<file path="src/rtl/cond_logic_cu.sv">
// Condition stage behind the control-unit decoder: owns the NZCV flags register,
// evaluates the instruction condition field and gates the decoder's write strobes.
module cond_logic_cu #(
    parameter logic [3:0] FLAG_RESET  = 4'b0000,
    parameter logic       NV_EXECUTES = 1'b0
) (
    input  logic       clk,
    input  logic       rst_n,
    input  logic       en,
    input  logic [3:0] cond,
    input  logic [3:0] alu_flags,
    input  logic [1:0] flag_write,
    input  logic       pc_src,
    input  logic       reg_write,
    input  logic       mem_write,
    input  logic       no_write,
    output logic       pc_write,
    output logic       reg_write_en,
    output logic       mem_write_en,
    output logic       cond_ex,
    output logic [3:0] flags
);

    logic [3:0] flags_r;
    logic       cond_ex_s;
    logic       commit_s;

    // Condition table lookup; flag vector is {N, Z, C, V}.
    function automatic logic eval_cond(input logic [3:0] c, input logic [3:0] f, input logic nv);
        logic n_s, z_s, c_s, v_s, res_s;
        n_s = f[3];
        z_s = f[2];
        c_s = f[1];
        v_s = f[0];
        case (c)
            4'b0000: res_s = z_s;
            4'b0001: res_s = ~z_s;
            4'b0010: res_s = c_s;
            4'b0011: res_s = ~c_s;
            4'b0100: res_s = n_s;
            4'b0101: res_s = ~n_s;
            4'b0110: res_s = v_s;
            4'b0111: res_s = ~v_s;
            4'b1000: res_s = c_s & ~z_s;
            4'b1001: res_s = ~c_s | z_s;
            4'b1010: res_s = (n_s == v_s);
            4'b1011: res_s = (n_s != v_s);
            4'b1100: res_s = ~z_s & (n_s == v_s);
            4'b1101: res_s = z_s | (n_s != v_s);
            4'b1110: res_s = 1'b1;
            4'b1111: res_s = nv;
            default: res_s = 1'b0;
        endcase
        return res_s;
    endfunction

    // Condition is judged against the registered flags only, never this cycle's ALU result.
    always_comb begin
        cond_ex_s = eval_cond(cond, flags_r, NV_EXECUTES);
        commit_s  = en & cond_ex_s;
    end

    assign cond_ex      = cond_ex_s;
    assign pc_write     = commit_s & pc_src;
    assign mem_write_en = commit_s & mem_write;
    assign reg_write_en = commit_s & reg_write & ~no_write;
    assign flags        = flags_r;

    // NZ and CV halves update independently, only for a committing instruction.
    always_ff @(posedge clk or negedge rst_n) begin
        if (!rst_n) begin
            flags_r <= FLAG_RESET;
        end else if (commit_s) begin
            if (flag_write[1]) begin
                flags_r[3:2] <= alu_flags[3:2];
            end
            if (flag_write[0]) begin
                flags_r[1:0] <= alu_flags[1:0];
            end
        end
    end

endmodule

</file>
<file path="config.mk">
export PLATFORM = asap7
export DESIGN_NAME = cond_logic_cu
export DESIGN_NICKNAME = d
export VERILOG_FILES = /design/src/rtl/cond_logic_cu.sv
export SDC_FILE = /design/constraint.sdc
export NUM_CORES = 1
export LEC_CHECK = 0
export BUFFER_PORTS_ARGS = -buffer_cell BUFx2_ASAP7_75t_R
export CAP_MARGIN = 20
export CORE_MARGIN = 1
export CORE_UTILIZATION = 30
export CORNER = TC
export CTS_CLUSTER_SIZE = 30
export DETAILED_ROUTE_END_ITERATION = 8
export RECOVER_POWER = 50
export SLEW_MARGIN = 20
export SYNTH_ARGS = -nofsm -noshare
export SYNTH_HDL_FRONTEND = slang
export SYNTH_SLANG_ARGS = --single-unit
</file>
<file path="constraint.sdc">
# times in ps, capacitances in fF
create_clock -name clk -period 500 [get_ports clk]
set_clock_uncertainty 5 [all_clocks]
set_input_delay 100 -clock clk [delete_from_list [all_inputs] [get_ports clk]]
set_output_delay 100 -clock clk [all_outputs]
set_load 5 [all_outputs]
</file>
After elaboration in Yosys (flattened, before gate mapping) --
Cells that the tools add are included.
Storage, ports and cells: flip-flop bits (word level) 4, latch bits 0, memory bits (writable) 0, bits in read-only memories 0, output and inout port bits 8, logic and storage cells 37, memories 0
Operators by class: add/subtract/negate cells 0, $mul 0, div/mod/pow operators 0, magnitude comparators 0, equality and inequality tests 17, shifts and indexed selects 0, multiplexer cells 1, bitwise gates (word level) 14, reduce and logical (&&, ||, !) cells 3
Operators with widths (number):
- $eq A4 B4 Y1 const B | 8
- $eq A4 B3 Y1 const B | 4
- $pmux W1 S16 | 1
- $eq A4 B2 Y1 const B | 2
- $and A1 B1 Y1 | 7
- $not A1 Y1 | 5
- $eq A4 B1 Y1 const B | 1
- $logic_not A4 Y1 | 1
- $reduce_and A2 Y1 | 2
- $or A1 B1 Y1 | 2
- $eq A1 B1 Y1 | 1
- $ne A1 B1 Y1 | 1

Longest topological paths before layout --
Gate-level depths: netlist of the first run.
depth in word-level cells 6, mapped depth 8

Least setup slack after synthesis of the first run --
Ideal clock, no wire load.
path type in2out, start in cond[3], end out reg_write_en, arrival 324.2 ps, path slack 70.8 ps, cell stages on the path 8, path buffers 2, cells stage by stage BUFx3 NAND2x1 AND3x1 OR5x1 AO222x2 BUFx6f OA21x2 AND3x1
On the way: word-level cells in the longest chain between the ends 5, elaborated cells between the ends (all ways) 20, classes of those cells 15 x eq/ne; 1 x mux; 3 x bitwise; 1 x reduce/logical
RTL lines:
- start, declared | RTL line 10 | input logic [3:0] cond,
- $eq A4 B4 Y1 (tied with other cells) | RTL line 35 | case (c)
- $pmux W1 S16 * | RTL line 35
- $and A1 B1 Y1 * | RTL line 60 | commit_s = en & cond_ex_s;
- $and A1 B1 Y1 * (2 in series) | RTL line 66 | assign reg_write_en = commit_s & reg_write & ~no_write;
- end, declared | RTL line 18 | output logic reg_write_en,
Mark *: on every way between the ends. The rest lies on a longest branch, timed or not.

Worst setup path in the final report of the first run --
start reg flags_r[3] (netlist: flags[3]), end out mem_write_en
On the way: word-level cells in the longest chain between the ends 5, elaborated cells between the ends (all ways) 8, classes of those cells 2 x eq/ne; 1 x mux; 5 x bitwise
RTL lines:
- start, declared | RTL line 24 | logic [3:0] flags_r;
- start signal, assigned | RTL line 75 | flags_r[3:2] <= alu_flags[3:2];
- $ne A1 B1 Y1 / $eq A1 B1 Y1 (equally long branches)
- $or A1 B1 Y1 / $and A1 B1 Y1 (equally long branches) | RTL line 49, 48
- $pmux W1 S16 * | RTL line 35
- $and A1 B1 Y1 * | RTL line 60
- $and A1 B1 Y1 * | RTL line 65 | assign mem_write_en = commit_s & mem_write;
- end, declared | RTL line 19 | output logic mem_write_en,
Marked as above.

==> results of run 1 <==
## area by class of cell
class,count,area [µm²]
repair buffers,24,1.75
multi-input cells,40,4.48
flip-flops and latches,4,1.52
fillers,146,12.0
clock buffers,3,0.219
inverters,9,0.394
well taps,34,0.991
tie cells,4,0.175
## cell families (layout without fill, tap and decap cells)
family                    after synthesis  count (layout)  synth area share (%)
other                                   1               4                 0.649
buffers and inverters                  12              36                  10.4
xor gates and xnor gates                4               4                  9.74
and+or+nand+nor                        19              19                  26.8
DFF                                     4               4                  22.5
AOI/OAI and AO/OA                      17              17                  29.9
## per-layer routing
metal	track usage (%)	share of wire, %	vias to the layer above
M2	8.78	36	289
M6	0	0	0
M7	0	0	-
M1	-	-	246
M5	1.79	2.7	2
M3	7.25	41	38
M4	3.11	19	3
## power breakdown
part / internal, W / switching (W) / leakage (nW)
clock network: 0.00000602 / 0.00000342 / 0.205
logic: 0.0000312 / 0.0000326 / 5.85
registers: 0.0000165 / 0.00000665 / 0.677
## Yosys cell counts (3+ instances only)
cell type / count / share of area, %
AND3x1: 5 / 6.5
AND2x2: 7 / 9.1
OAI21x1: 3 / 5.2
OA211x2: 4 / 6.9
DFFASRHQNx1: 4 / 23
XNOR2x2: 3 / 7.1
AO21x2: 4 / 6.1
OA21x2: 3 / 4.5
INVx1: 9 / 5.8
## through the flow
step / utilization [%] / hold slack [ps]
6_report: 44.2 / 53.1
2_1_floorplan: - / 73.8
5_1_grt: 44.2 / 52.3
3_5_place_dp: 43.1 / 85.1
3_3_place_gp: 43.1 / 85.0
4_1_cts: 44.2 / 53.0
## critical path, stage by stage, from the launching register on
cell and delay (ps):
DFFASRHQNx1 80, XNOR2x1 35, AND5x1 30, OR5x1 43, AO222x2 57, OA21x2 33
AND2x2 20, BUFx2 26
## worst paths after layout
kind,startpoint,to,slack [ps],cells past startpoint
worst max-delay path,flags[3]$_DFFE_PN0P_,mem_write_en,35,7
worst min-delay path,rst_n,flags[2]$_DFFE_PN0P_,53,1
worst max register to register,flags[3]$_DFFE_PN0P_,flags[0]$_DFFE_PN0P_,178,6
worst min register to register,flags[1]$_DFFE_PN0P_,flags[1]$_DFFE_PN0P_,83,2
max in group asynchronous,rst_n,flags[0]$_DFFE_PN0P_,423,1
min in group clk,flags[1]$_DFFE_PN0P_,flags[1]$_DFFE_PN0P_,83,2
==> key figures, run 1 <==
Status
  – Status: complete, no violations

Place
  – Hpwl dp: 128 µm
  – DP Area: 9.30 µm²
  – Gpl congestion: 0.512
  – Port-buffer cells: 24
  – Placed insts: 115
  – Post-place setup slack: 40.3 ps

Drt
  – # DRC: 0
  – Wire per inst: 1.25 µm
  – Wire length on M4: 28 µm
  – M2 WL: 53 µm
  – WL final: 147 µm
  – Vias: 578
  – DR WL M3: 61 µm
  – Routed Antenna Nets: 0
  – Vias per cell: 4.90
  – Starting DRT DRC Count: 11
  – Initial DRT Pass Iterations: 3

STA
  – Fin. Hold Viols: 0
  – Fmax: 2.15 GHz
  – Max_slew headroom: 81.0%
  – Setup-failing EPs final: 0
  – Worst Slack Setup Final: 35.0 ps
  – Final min period: 465 ps
  – RSZ-0062 raised after global routing: false
  – Slew Viols, Final: 0
  – Setup TNS: 0 ps
  – Final period utilization: 93.0%
  – Tightest Pin Transition: 60.9 ps

Logic synthesis
  – Synthesized flop and latch total: 4
  – Synth cell types: 24
  – Share of synthesized registers carrying an async set or reset: 100%
  – Seq/Total Area, Yosys: 22.5%
  – Post-Synthesis Cells: 57
  – Primary FF master, synth: DFFASRHQNx1
  – Netlist Area Pre-Place: 6.74 µm²
  – Avg Inst Size Synth: 0.118 µm²
  – Synth warn: 1

Global routing
  – Largest net degree at the start of global routing: 9
  – Total gr overflow: 0
  – First-pass GRT wire length: 239 µm
  – Total GRT Usage: 4.21%
  – Vias in the first global route: 596

Final layout
  – Synthesis-to-layout area growth: 41.3%
  – Layout Nets: 103
  – Finished Layout Cells: 118
  – Largest register FFs: 4
  – Fraction of layout cells with a size suffix above 1: 60.7%
  – Commonest non-fill, non-tap cells in the layout: BUFx2 (27), INVx1 (9), AND2x2 (7)
  – Most common cell after layout, fill and taps aside: BUFx2
  – Inserted Diodes: 0
  – Post-route cell area: 9.52 µm²

Power and ir drop
  – Maximum VDD drop: 2290 µV
  – Tot Pwr: 0.0000964 W
  – Power density over cell area: 10100 nW/µm²
  – Leakage: 6.73 nW

Worst setup path
  – Crit path launch type: flip-flop
  – Req. time, crit path: 395 ps
  – Data arrival time of the worst path: 360 ps
  – Kind of critical path: flip-flop to primary output
  – Crit Path Max Fanout: 8
  – Worst Setup End Kind: primary output

Clocking
  – CTS tree: done
  – CTS Root Cell: BUFx2
  – Worst skew pair latency: 34 ps
  – H-Tree Depth: 1
  – Hold buffers post-CTS: 0
  – Post-CTS Setup Bufs: 0
  – Clock sinks: 4
  – Post_cts resized: 0
  – Total CTS buffers: 3
  – Clock Path Buffers: 2
  – Clock transition at the registers of the reported paths: 9 ps

Floorplanning
  – # IOs: 25
  – Die Wd: 6.74 µm
  – Die Ht: 6.74 µm
  – Core ar.: 21.6 µm²
  – Initial Utilization: 31.2%
  – Row Count: 17
  – DIE AREA: 45.4 µm²

Hold path
  – HP Class: input pin to asynchronous set/reset pin

Flow run
  – Max capacitance violation total: 0
Note: power is estimated with default switching activity, not from simulation.
==> run 2: changes to the inputs <==
- CORE_UTILIZATION: 30 -> 40
- CTS_CLUSTER_SIZE: 30 -> 14
- PLACE_DENSITY: default -> 0.7
- clock period: 500 -> 590 ps (I/O delays scaled with it)
==> run 2 against run 1 <==
- clock power down 16%
- sequential power down 14%
- first-iteration DRC count down 36%
- critical path type is now input pin to primary output
- wire length up 0.68%
- clock-buffer cell count unchanged
- core utilization up 17 points
- register-to-register slack better by 87 ps
- design area down 1.8%
- total power down 15%
- sequential share of layout area up 0.30 points
- global-route usage up 1.2 points
- non-clock buffer count unchanged
==> key figures, run 2 (synthesized netlist as in run 1, its figures left out) <==
Drt
  – DR WL M3: 63 µm
  – Routed Antenna Nets: 0
  – M2 WL: 52 µm
  – Initial DRT Pass Iterations: 2
  – Starting DRT DRC Count: 7
  – Vias: 616
  – Vias per cell: 5.50
  – Wire length on M4: 23 µm
  – # DRC: 0
  – WL final: 148 µm
  – Wire per inst: 1.32 µm

Power and ir drop
  – Power density over cell area: 8770 nW/µm²
  – Maximum VDD drop: 2200 µV
  – Leakage: 6.73 nW

STA
  – Tightest Pin Transition: 63.3 ps
  – Final hold slack: 71.4 ps
  – Setup TNS: 0 ps
  – Max_slew headroom: 80.2%
  – Fin. Hold Viols: 0
  – RSZ-0062 raised after global routing: false
  – Final period utilization: 84.5%
  – Slew Viols, Final: 0
  – Fmax: 2.01 GHz
  – Setup-failing EPs final: 0
  – Final min period: 499 ps

Worst setup path
  – Critical Path Slowest Stage Cell: AO222x2
  – Worst Path Buf+Inv: 3
  – CP dominant cell by count: BUFx2
  – Req. time, crit path: 467 ps
  – Crit-path cells: BUFx2 > INVx1 > AND5x1 > OR5x1 > AO222x2 > OA21x2 > AND2x2 > BUFx2
  – Crit path launch type: input pin
  – Crit Path Max Fanout: 8
  – Worst Setup End Kind: primary output
  – Data arrival time of the worst path: 376 ps
  – Family with the most delay on the worst path: simple AND/OR/NAND/NOR gates
  – Kind of critical path: input pin to primary output
  – Slowest cell delay on critical path: 58 ps

Floorplanning
  – Die Wd: 6.10 µm
  – # IOs: 25
  – Row Count: 14
  – Die Ht: 6.10 µm
  – Core ar.: 15.3 µm²
  – DIE AREA: 37.2 µm²
  – Initial Utilization: 44.0%

Place
  – Port-buffer cells: 24
  – Hpwl dp: 125 µm
  – Gpl congestion: 0.553

Final layout
  – Fillers: 93
  – Commonest non-fill, non-tap cells in the layout: BUFx2 (27), INVx1 (9), AND2x2 (7)
  – Most common cell after layout, fill and taps aside: BUFx2
  – Fraction of layout cells with a size suffix above 1: 60.7%
  – Largest register FFs: 4
  – Inserted Diodes: 0
  – Layout Nets: 103
  – Synthesis-to-layout area growth: 38.7%

Global routing
  – Largest net degree at the start of global routing: 9
  – Vias in the first global route: 626
  – Total gr overflow: 0
  – Total GRT Usage: 5.37%
  – First-pass GRT wire length: 243 µm

Clocking
  – Total CTS buffers: 3
  – Clock sinks: 4
  – Post-CTS Setup Bufs: 0
  – H-Tree Depth: 1
  – CTS tree: done
  – Post_cts resized: 0
  – CTS Root Cell: BUFx2
  – Clock Path Buffers: 2
  – Hold buffers post-CTS: 0
  – Clock transition at the registers of the reported paths: 9 ps
  – Worst skew pair latency: 33 ps

Flow run
  – Max capacitance violation total: 0

Hold path
  – HP Class: input pin to asynchronous set/reset pin

Status
  – Status: complete, no violations
## run 2: cell counts in the layout (fill, tap and decap cells not counted)
No cell type changed its count.
## run 2: power by group
group	internal, W	leakage [nW]	switching, W	total [W]
clock network	0.00000510	0.205	0.00000283	0.00000792
registers	0.0000140	0.677	0.00000592	0.0000199
logic	0.0000264	5.85	0.0000277	0.0000542
total	0.0000455	6.73	0.0000365	0.0000820
## run 2: cell type report
class	count	area, µm²	share of cell area [%]
Timing Repair Buffer	24	1.75	18.7
Inverter	9	0.394	4.21
Clock buffer	3	0.219	2.34
Tie cell	4	0.175	1.87
Multi-Input combinational cell	40	4.48	47.9
Tap cell	28	0.816	8.74
Sequential cell	4	1.52	16.2
## run 2: through the flow
stage / util (%) / power (W) / cell area (µm²) / instances / worst slack, ps
2_1_floorplan: - / 0.0000646 / 6.87 / 60 / 125
3_3_place_gp: 59.6 / 0.0000740 / 9.13 / 109 / 96.0
3_5_place_dp: 59.6 / 0.0000741 / 9.13 / 109 / 93.0
4_1_cts: 61.0 / 0.0000823 / 9.35 / 112 / 91.9
5_1_grt: 61.0 / 0.0000856 / 9.35 / 112 / 85.1
6_report: 61.0 / 0.0000820 / 9.35 / 112 / 91.3
## run 2: worst register-to-register path, delay by kind of cell, from the launching register on
kind                      cells  stage delay, ps
and+or+nand+nor               2              75
xor gates and xnor gates      1              35
AOI/OAI and AO/OA             3             122
DFF                           1              81
## run 2: path summary, 6_finish.rpt
kind | startpoint | to | slack [ps] | depth (start not counted)
worst max-delay path | cond[0] | pc_write | 91 | 8
worst min-delay path | rst_n | flags[0]$_DFFE_PN0P_ | 71 | 1
worst max register to register | flags[3]$_DFFE_PN0P_ | flags[0]$_DFFE_PN0P_ | 265 | 6
worst min register to register | flags[1]$_DFFE_PN0P_ | flags[1]$_DFFE_PN0P_ | 86 | 2
max in group asynchronous | rst_n | flags[2]$_DFFE_PN0P_ | 495 | 1
min in group clk | flags[1]$_DFFE_PN0P_ | flags[1]$_DFFE_PN0P_ | 86 | 2
## run 2: layer usage
layer	GRT usage, %	part of all wire, %
M2	10.2	35
M7	0	0
M6	0	0
M4	3.78	16
M5	3.28	6.1
M3	9.44	43
